## config.mk

```make
export PLATFORM = ihp-sg13g2
export DESIGN_NAME = capture_controller_flat
export DESIGN_NICKNAME = d
export VERILOG_FILES = /design/src/rtl/capture_controller_if.sv /design/src/rtl/capture_controller.sv /design/src/flat_wrapper.sv
export SDC_FILE = /design/constraint.sdc
export NUM_CORES = 1
export LEC_CHECK = 0
export BUFFER_PORTS_ARGS = -buffer_cell sg13g2_buf_2
export CORE_MARGIN = 24
export CORE_UTILIZATION = 30
export DETAILED_ROUTE_END_ITERATION = 12
export GPL_ROUTABILITY_DRIVEN = 0
export SYNTH_ARGS = -nofsm -noshare
export SYNTH_HDL_FRONTEND = slang
export SYNTH_SLANG_ARGS = --single-unit
```

## constraint.sdc

```tcl
create_clock -name clk -period 1.25 [get_ports clk]
set_input_delay 0.0625 -clock clk [delete_from_list [all_inputs] [get_ports clk]]
set_output_delay 0.0625 -clock clk [all_outputs]
set_load 0.01 [all_outputs]
```

## src/rtl/capture_controller_if.sv

```systemverilog
// Sample-memory write bus for capture_controller.
//   master : drives wr_en / wr_addr / wr_data (the capture controller)
//   slave  : receives the writes (sample memory, monitors)
// Ports (bundled signals):
//   wr_en   - one-cycle write strobe per stored sample
//   wr_addr - write address, 0..SAMPLE_BUFF_SIZE-1
//   wr_data - sample word, bit i = channel i
interface capture_controller_if #(
  parameter int ADDR_WIDTH = 10,
  parameter int DATA_WIDTH = 8
);
  logic                  wr_en;
  logic [ADDR_WIDTH-1:0] wr_addr;
  logic [DATA_WIDTH-1:0] wr_data;

  modport master (output wr_en, output wr_addr, output wr_data);
  modport slave  (input  wr_en, input  wr_addr, input  wr_data);
endinterface

```

## src/rtl/capture_controller.sv

```systemverilog
// Logic-analyser style capture controller.
// Synchronises the raw channel inputs, divides the clock down to a sample
// tick, waits for a trigger condition on one channel and then streams
// SAMPLE_BUFF_SIZE samples into a sample memory over the write bus.
// Ports:
//   clk          - system clock, rising edge
//   reset        - asynchronous, active-low
//   chan_in      - raw asynchronous channel inputs
//   trig_enable  - level: 1 arms/keeps capture, 0 aborts to IDLE
//   trig_mode    - 00 immediate, 01 rising, 10 falling, 11 either edge
//   trig_chan    - channel watched for the trigger edge
//   sample_div   - sample period = sample_div+1 clocks
//   rearm        - single-cycle pulse, leaves DONE
//   wr_bus       - write bus to the sample memory (master side)
//   capture_done - 1 while the buffer holds a complete capture
//   state        - FSM state: IDLE=00, ARMED=01, CAPTURE=10, DONE=11
module capture_controller #(
  parameter int  CHANNEL_COUNT    = 8,
  parameter int  SAMPLE_BUFF_SIZE = 640,
  parameter int  DIV_WIDTH        = 16,
  localparam int SEL_WIDTH        = $clog2(CHANNEL_COUNT),
  localparam int ADDR_WIDTH       = $clog2(SAMPLE_BUFF_SIZE)
) (
  input  logic                     clk,
  input  logic                     reset,
  input  logic [CHANNEL_COUNT-1:0] chan_in,
  input  logic                     trig_enable,
  input  logic [1:0]               trig_mode,
  input  logic [SEL_WIDTH-1:0]     trig_chan,
  input  logic [DIV_WIDTH-1:0]     sample_div,
  input  logic                     rearm,
  capture_controller_if.master     wr_bus,
  output logic                     capture_done,
  output logic [1:0]               state
);

  typedef enum logic [1:0] {
    ST_IDLE    = 2'b00,
    ST_ARMED   = 2'b01,
    ST_CAPTURE = 2'b10,
    ST_DONE    = 2'b11
  } state_t;

  localparam logic [ADDR_WIDTH-1:0] LAST_ADDR = ADDR_WIDTH'(SAMPLE_BUFF_SIZE - 1);

  // Trigger condition on one channel, given its previous and current sample.
  function automatic logic trig_hit_f(input logic [1:0] mode,
                                      input logic       prev_bit,
                                      input logic       cur_bit);
    logic hit;
    case (mode)
      2'b00:   hit = 1'b1;
      2'b01:   hit = ~prev_bit & cur_bit;
      2'b10:   hit = prev_bit & ~cur_bit;
      2'b11:   hit = prev_bit ^ cur_bit;
      default: hit = 1'b0;
    endcase
    return hit;
  endfunction

  logic [CHANNEL_COUNT-1:0] sync_meta_r;
  logic [CHANNEL_COUNT-1:0] sample_r;
  logic [CHANNEL_COUNT-1:0] prev_sample_r;
  logic [DIV_WIDTH-1:0]     div_cnt_r;
  state_t                   state_r;
  logic                     wr_en_r;
  logic [ADDR_WIDTH-1:0]    wr_addr_r;
  logic [CHANNEL_COUNT-1:0] wr_data_r;
  logic                     capture_done_r;

  logic                     tick_s;
  logic                     hit_s;
  logic                     arm_s;
  logic [ADDR_WIDTH-1:0]    next_addr_s;

  // Sample tick, trigger detection and next write address.
  always_comb begin
    tick_s      = (div_cnt_r == sample_div);
    hit_s       = trig_hit_f(trig_mode, prev_sample_r[trig_chan], sample_r[trig_chan]);
    arm_s       = (state_r == ST_IDLE) && trig_enable;
    next_addr_s = wr_addr_r + ADDR_WIDTH'(1);
  end

  // Two-flop synchroniser for the asynchronous channel inputs.
  always_ff @(posedge clk or negedge reset) begin
    if (!reset) begin
      sync_meta_r <= '0;
      sample_r    <= '0;
    end else begin
      sync_meta_r <= chan_in;
      sample_r    <= sync_meta_r;
    end
  end

  // Free-running sample divider (restarted on arming) and edge-history register.
  always_ff @(posedge clk or negedge reset) begin
    if (!reset) begin
      div_cnt_r     <= '0;
      prev_sample_r <= '0;
    end else begin
      if (arm_s || tick_s) begin
        div_cnt_r <= '0;
      end else begin
        div_cnt_r <= div_cnt_r + DIV_WIDTH'(1);
      end
      // The edge history follows the tick in every state, so the first
      // armed tick compares against a real previous sample.
      if (tick_s) begin
        prev_sample_r <= sample_r;
      end else begin
        prev_sample_r <= prev_sample_r;
      end
    end
  end

  // Capture FSM with registered write bus and status outputs.
  always_ff @(posedge clk or negedge reset) begin
    if (!reset) begin
      state_r        <= ST_IDLE;
      wr_en_r        <= 1'b0;
      wr_addr_r      <= '0;
      wr_data_r      <= '0;
      capture_done_r <= 1'b0;
    end else begin
      wr_en_r <= 1'b0;
      case (state_r)
        ST_IDLE: begin
          if (trig_enable) begin
            state_r <= ST_ARMED;
          end else begin
            state_r <= ST_IDLE;
          end
        end
        ST_ARMED: begin
          // Abort has priority over a trigger hit in the same cycle.
          if (!trig_enable) begin
            state_r   <= ST_IDLE;
            wr_addr_r <= '0;
          end else if (tick_s && hit_s) begin
            wr_en_r        <= 1'b1;
            wr_addr_r      <= '0;
            wr_data_r      <= sample_r;
            state_r        <= (LAST_ADDR == '0) ? ST_DONE : ST_CAPTURE;
            capture_done_r <= (LAST_ADDR == '0);
          end else begin
            state_r <= ST_ARMED;
          end
        end
        ST_CAPTURE: begin
          if (!trig_enable) begin
            state_r   <= ST_IDLE;
            wr_addr_r <= '0;
          end else if (tick_s) begin
            wr_en_r   <= 1'b1;
            wr_addr_r <= next_addr_s;
            wr_data_r <= sample_r;
            // Stop right after the last address; the address never wraps.
            if (next_addr_s == LAST_ADDR) begin
              state_r        <= ST_DONE;
              capture_done_r <= 1'b1;
            end else begin
              state_r <= ST_CAPTURE;
            end
          end else begin
            state_r <= ST_CAPTURE;
          end
        end
        ST_DONE: begin
          // Only rearm leaves DONE; trig_enable is ignored here.
          if (rearm) begin
            state_r        <= ST_IDLE;
            capture_done_r <= 1'b0;
            wr_addr_r      <= '0;
          end else begin
            state_r <= ST_DONE;
          end
        end
        default: begin
          state_r        <= ST_IDLE;
          capture_done_r <= 1'b0;
          wr_addr_r      <= '0;
        end
      endcase
    end
  end

  assign wr_bus.wr_en   = wr_en_r;
  assign wr_bus.wr_addr = wr_addr_r;
  assign wr_bus.wr_data = wr_data_r;
  assign capture_done   = capture_done_r;
  assign state          = state_r;

endmodule

```

## src/flat_wrapper.sv

```systemverilog
// flat-port wrapper written by rule: the top's interface ports become plain ports
module capture_controller_flat 
#(
  parameter int  CHANNEL_COUNT    = 8,
  parameter int  SAMPLE_BUFF_SIZE = 640,
  parameter int  DIV_WIDTH        = 16,
  localparam int SEL_WIDTH        = $clog2(CHANNEL_COUNT),
  localparam int ADDR_WIDTH       = $clog2(SAMPLE_BUFF_SIZE)
)
  (clk, reset, chan_in, trig_enable, trig_mode, trig_chan, sample_div, rearm, capture_done, state, wr_bus_wr_en, wr_bus_wr_addr, wr_bus_wr_data);
  capture_controller_if #(.ADDR_WIDTH(10), .DATA_WIDTH(8)) wr_bus_i ();
  input  logic clk;
  input  logic reset;
  input  logic [CHANNEL_COUNT-1:0] chan_in;
  input  logic trig_enable;
  input  logic [1:0] trig_mode;
  input  logic [SEL_WIDTH-1:0] trig_chan;
  input  logic [DIV_WIDTH-1:0] sample_div;
  input  logic rearm;
  output logic capture_done;
  output logic [1:0] state;
  output wire logic [$bits(wr_bus_i.wr_en)-1:0] wr_bus_wr_en;
  output wire logic [$bits(wr_bus_i.wr_addr)-1:0] wr_bus_wr_addr;
  output wire logic [$bits(wr_bus_i.wr_data)-1:0] wr_bus_wr_data;
  assign wr_bus_wr_en = wr_bus_i.wr_en;
  assign wr_bus_wr_addr = wr_bus_i.wr_addr;
  assign wr_bus_wr_data = wr_bus_i.wr_data;
  capture_controller #(.CHANNEL_COUNT(CHANNEL_COUNT), .SAMPLE_BUFF_SIZE(SAMPLE_BUFF_SIZE), .DIV_WIDTH(DIV_WIDTH)) u_core (.clk(clk), .reset(reset), .chan_in(chan_in), .trig_enable(trig_enable), .trig_mode(trig_mode), .trig_chan(trig_chan), .sample_div(sample_div), .rearm(rearm), .wr_bus(wr_bus_i), .capture_done(capture_done), .state(state));
endmodule
```

==> results of run 1 <==
[cell type report]
type                    instances  area share, %
multi-input cells             199           31.9
inverters                       8          0.601
repair buffers                140           18.5
flip-flops and latches         62           42.2
clock buffers                  29           6.61
clock inverters                 2          0.150
[routing by layer]
layer   vias to the layer above  routed length [um]  GRT usage [%]
Metal5                        -                   0              0
Metal4                        0                 166              0
Metal2                     1108                6540           12.2
Metal1                     1343                   -              -
Metal3                       44                4540           6.94
[repair_timing]
action	CTS	global route
resized for setup	10	20
gates cloned	0	0
setup endpoints to repair	32	35
hold buffers	10	0
setup buffers	5	6
pin swaps	17	10
hold endpoints to repair	12	0
[worst min-delay path by stage]
stage / end / slack (ns) / cells after the start
global route: u_core.state[1] / 0.06 / 4
floorplan: u_core.sync_meta_r[0] / 0.09 / 0
global placement: u_core.sync_meta_r[0] / 0.15 / 1
CTS: u_core.state[1] / 0.04 / 4
detailed placement: u_core.sync_meta_r[7] / 0.15 / 1
finish: u_core.state[1] / 0.06 / 4
[critical path, delay by kind of cell (launching register included)]
kind | cells | cell delay, ns
buffers and inverters | 2 | 0.26
and+or+nand+nor | 2 | 0.41
xor gates and xnor gates | 1 | 0.09
DFF | 1 | 0.20
AOI/OAI and AO/OA | 3 | 0.38
[state kept, by name, indices dropped and copies added, names as in the netlist]
signal / cells
u_core.state: 2
u_core.capture_done: 1
u_core.div_cnt_r: 16
u_core.sync_meta_r: 8
u_core.prev_sample_r: 8
u_core.wr_bus.wr_addr: 10
u_core.sample_r: 8
u_core.wr_bus.wr_en: 1
u_core.wr_bus.wr_data: 8
[through the flow]
step | setup WS (ns) | power [mW] | std cells
after global placement | -0.173 | 3.13 | 391
after global routing | -0.252 | 5.04 | 440
after detailed placement | -0.221 | 3.14 | 391
after CTS | -0.142 | 4.85 | 437
final | -0.195 | 4.87 | 440
after floorplan | -0.0189 | 2.99 | 282
[cell families (layout without fill, tap and decap cells)]
group | Yosys count | in the layout | share of synthesized area (%)
simple gates | 118 | 118 | 19.4
buf+inv | 21 | 179 | 3.61
compound gates | 27 | 27 | 5.05
flops | 62 | 62 | 54.9
mux | 22 | 22 | 8.66
xor+xnor | 32 | 32 | 8.40
[layout by cell type, fill, tap and decap left out, drive strengths merged, types with 10 or more instances in the layout]
master / count
and2: 10
buf: 159
dfrbpq: 62
dlygate4sd3: 10
inv: 10
mux2: 18
nand3: 29
nand4: 13
nor2: 32
xnor2: 23
[power breakdown]
part / internal (mW) / switching, mW / total [mW]
logic: 0.218 / 0.172 / 0.390
clock network: 1.07 / 0.596 / 1.67
registers: 2.78 / 0.0356 / 2.81
==> impl_metrics.json, run 1 <==
{
  "maxCapViolations": 0,
  "avgRoutedWirePerCell_um": 25.6,
  "clock-root-buffer": "buf_4",
  "grt_usage_pct": 4.64,
  "rsz0062_at_grt": "true",
  "core_area_um2": 17900,
  "dpl.hpwl_um": 8630,
  "relSlewSlack_pct": 89.8,
  "first_pass_iters": 4,
  "fillCellCount": 1096,
  "critPathRequiredTime_ns": 1.46,
  "crit_top_cell": "o21ai_1",
  "leakagePower_nw": 713,
  "syn_avg_cell_area_um2": 19.6,
  "multi_input_area_um2": 2310,
  "synth_top_area_cell": "dfrbpq_1",
  "worstHoldPathType": "in2reg",
  "synth_area_leaders": "dfrbpq_1 (55%), xnor2_1 (6.0%), mux2_1 (5.9%), nand3_1 (4.8%), nor2_1 (4.2%)",
  "clockBufferDepth": 2,
  "final_max_slew_viol_count": 0,
  "setup.worst_path.start_class": "flip-flop",
  "clk_transition_reported_paths_ns": 0.03,
  "area_growth_pct": 30.9,
  "synth.distinct_cells": 30,
  "post-route-util_pct": 40.4,
  "fin_tns_setup_ns": -3.27,
  "fmax_ghz": 0.692,
  "die_w_um": 184,
  "final_antenna_net_count": 0,
  "synth_ff_type": "dfrbpq_1",
  "io_buffers": 54,
  "overflow": 0,
  "final_nets": 461,
  "via_count": 2495,
  "netlist.area_leader.share_pct": 54.9,
  "setup-violations-final": 30,
  "cp-startpoint": "u_core.div_cnt_r[2]",
  "ys_seq_area_share_pct": 54.9,
  "synth_most_common_cell": "dfrbpq_1",
  "period_share_pct": 116,
  "slowest_delay_ns": 0.21,
  "final_cell_area_um2": 7240,
  "holdWs_ns": 0.0551,
  "clk_latency_ns": 0.33,
  "r2r-end": "u_core.wr_bus.wr_addr[2]",
  "synth_cells": 282,
  "grt_pass1_vias": 2548,
  "finalWirelength_um": 11300,
  "antenna_found_initial": 0,
  "p_per_area_nw_per_um2": 673,
  "ir_drop_mv": 5.51,
  "synthesis.nets": 315,
  "path_cells": "xnor2_1 > nand4_1 > nor4_2 > buf_2 > o21ai_1 > buf_1 > a221oi_1 > o21ai_1",
  "floorplan.initialDensity_pct": 30.9,
  "cts_buffers": 17,
  "min_period_ns": 1.45,
  "end_kind": "flip-flop",
  "place_area_um2": 6400,
  "violations": "max-fanout violations, negative setup slack",
  "hold_viol": 0,
  "first_iter_violations": 149,
  "setup_slack_ns": -0.195,
  "regArea_um2": 3060,
  "drive_above_1_share_pct": 25.5,
  "reg2reg_from": "u_core.div_cnt_r[2]",
  "cts_tree": "built",
  "synth_seq_cells": 62,
  "tightest_slew_ns": 0.256,
  "taps": 0,
  "cp-endpoint": "u_core.wr_bus.wr_addr[2]",
  "drv_fanout": 1,
  "vias_per_cell": 5.67,
  "io-pin-count": 55,
  "r2r_slack_ns": -0.20,
  "synth_top_cells_by_count": "dfrbpq_1 (62), nor2_1 (32), nand3_1 (29)",
  "die_area_um2": 33800,
  "num_rows": 35,
  "grt_pass1_wl_um": 17400,
  "synth_area_um2": 5530,
  "h-tree-depth": 4,
  "drc_errors": 0,
  "grt_max_degree": 17,
  "critPathArrivalTime_ns": 1.66,
  "status": "complete, but fails checks",
  "r2r_cells": 8,
  "die_h_um": 184,
  "cts_sinks": 62,
  "path_max_fanout": 8,
  "worstSetupPathType": "reg2reg",
  "min_from": "trig_mode[1]",
  "skew_ns": 0.00846,
  "diodes": 0,
  "cp_slowest_cell": "nand4_1",
  "yosys_warnings": 1
}
(Power assumes the default switching activity.)
==> run 2: changes to the inputs <==
- CTS_CLUSTER_DIAMETER: default -> 60
- clock period: 1.25 -> 1.85 ns (I/O delays scaled with it)
==> run 2 against run 1 <==
Effect of this change:
- the run ends with max-fanout violations unresolved
- register-to-register slack improved by 0.37 ns
- maximum frequency shrank 14%
- worst setup slack gained 0.37 ns
- global-route usage down 0.36 points
- cell area decreased by 8.9%
- flip-flop and latch count unchanged
- cell count fell by 15%
- first-iteration DRC count stayed put
- wire length fell by 9.5%
- sequential power down 32%
- die area did not move
- largest cell class unchanged
- highest routed layer is now Metal5
==> impl_metrics.json, run 2 (same netlist as run 1, synthesis figures left out) <==
{
  "grt_util_metal3_pct": 6.58,
  "relSlewSlack_pct": 83.3,
  "grt_usage_pct": 4.29,
  "skew_ns": 0.00432,
  "r2r_cells": 8,
  "drc_errors": 0,
  "fmax_ghz": 0.597,
  "slowest_delay_ns": 0.28,
  "power_mw": 3.11,
  "layoutNonFillerInstCount": 375,
  "final_common_cell": "dfrbpq_1",
  "rsz0062_at_grt": "false",
  "drive_above_1_share_pct": 20.0,
  "path_max_fanout": 8,
  "grt.busiest_layer": "Metal2",
  "h-tree-depth": 4,
  "die_h_um": 184,
  "largest_register_ffs": 16,
  "final_max_slew_viol_count": 0,
  "fillCellCount": 1123,
  "via_count": 2295,
  "critPathArrivalTime_ns": 1.87,
  "place_area_um2": 6030,
  "first_pass_iters": 6,
  "leakagePower_nw": 744,
  "grt_util_metal2_pct": 11.1,
  "worstHoldPathType": "in2reg",
  "cts_tree": "built",
  "cp_slowest_cell": "nor4_2",
  "floorplan.initialDensity_pct": 30.9,
  "die_w_um": 184,
  "first_iter_violations": 149,
  "dp_cells": 346,
  "grt_max_degree": 17,
  "drv_fanout": 1,
  "violations": "max-fanout violations",
  "fin_tns_setup_ns": 0,
  "grt_pass1_wl_um": 16200,
  "io_buffers": 54,
  "p_per_area_nw_per_um2": 471,
  "area_growth_pct": 19.3,
  "num_rows": 35,
  "setup-violations-final": 0,
  "holdWs_ns": 0.0736,
  "switching_share_pct": 15.7,
  "io-pin-count": 55,
  "p_int_mw": 2.62,
  "vias_per_cell": 6.12,
  "metal4_usage_pct": 0,
  "final_cell_area_um2": 6600,
  "dpl.hpwl_um": 7850,
  "grt_pass1_vias": 2451,
  "status": "complete, but fails checks",
  "pwr-share-comb_pct": 5.9,
  "clkPwrFrac_pct": 32.8,
  "taps": 0,
  "min_period_ns": 1.67,
  "avgRoutedWirePerCell_um": 27.2,
  "cts_buffers": 17,
  "cts_sinks": 62,
  "largest_register": "u_core.div_cnt_r",
  "antenna_found_initial": 0,
  "final_cell_mix": "dfrbpq_1 (62), buf_2 (55), nor2_1 (32)",
  "overflow": 0,
  "diodes": 0,
  "final_nets": 408,
  "post-route-util_pct": 36.8,
  "worstSetupPathType": "reg2reg",
  "place_ws_ns": 0.190,
  "clk_transition_reported_paths_ns": 0.03,
  "die_area_um2": 33800,
  "power_frac_seq_pct": 61.3,
  "clock-root-buffer": "buf_4",
  "hold-path-cell-count": 4,
  "maxCapViolations": 0,
  "setup.worst_path.start_class": "flip-flop",
  "tightest_slew_ns": 0.420,
  "critPathRequiredTime_ns": 2.05,
  "cts_setup_buffers": 0,
  "core_area_um2": 17900,
  "clk_latency_ns": 0.32,
  "final_antenna_net_count": 0,
  "period_share_pct": 90.5,
  "ir_drop_mv": 2.13,
  "path_cells": "xnor2_1 > nand4_1 > nor4_2 > buf_1 > and2_1 > buf_1 > a21oi_1 > a21oi_1",
  "hold_viol": 0,
  "setup_slack_ns": 0.175,
  "clockBufferDepth": 2,
  "finalWirelength_um": 10200,
  "power_switching_mw": 0.489,
  "end_kind": "flip-flop"
}
[run 2: changes by cell type in the layout (fill, tap and decap cells not counted), sizes merged]
cell  before  now
buf      159   94
[run 2: worst paths after layout]
check | start | slack (ns) | to
setup / recovery | u_core.div_cnt_r[4] | 0.18 | u_core.wr_bus.wr_addr[1]
hold / removal | trig_mode[1] | 0.07 | u_core.state[1]
setup reg to reg | u_core.div_cnt_r[4] | 0.18 | u_core.wr_bus.wr_addr[1]
hold reg to reg | u_core.sync_meta_r[0] | 0.19 | u_core.sample_r[0]
max in group asynchronous | reset | 0.96 | u_core.div_cnt_r[2]
min in group asynchronous | reset | 0.35 | u_core.wr_bus.wr_data[1]
[run 2: final cells by class]
type                    count  area [um2]  share of cell area [%]
flip-flops and latches     62        3040                    46.0
multi-input cells         199        2290                    34.8
repair buffers             87         822                    12.5
clock buffers              17         392                    5.94
inverters                   8        43.5                   0.660
clock inverters             2        10.9                   0.165
[run 2: power by group through the flow]
stage | combinational (mW) | clock [mW] | sequential (mW)
final | 0.183 | 1.02 | 1.90
after CTS | 0.185 | 1.04 | 1.91
after global placement | 0.169 | 0 | 1.92
after detailed placement | 0.170 | 0 | 1.92
after global routing | 0.203 | 1.10 | 1.91
after floorplan | 0.101 | 0 | 1.91
[run 2: what timing repair did]
item,4_1_cts,5_1_grt
hold endpoints to repair,12,0
hold buffers,10,0
resized for setup,0,0
[run 2: routing by layer]
layer   wire length [um]  up-vias  part of all wire [%]
Metal5                 6        -                 0.059
Metal4               181        3                   1.8
Metal3              4470       33                    44
Metal2              5530     1040                    54
Metal1                 -     1219                     -
[run 2: worst max-delay path: cells and delay by family, from the launching register on]
family | cells | cell delay [ns]
and+or+nand+nor | 3 | 0.59
buffers and inverters | 2 | 0.39
DFF | 1 | 0.26
AOI/OAI and AO/OA | 2 | 0.18
xor gates and xnor gates | 1 | 0.13
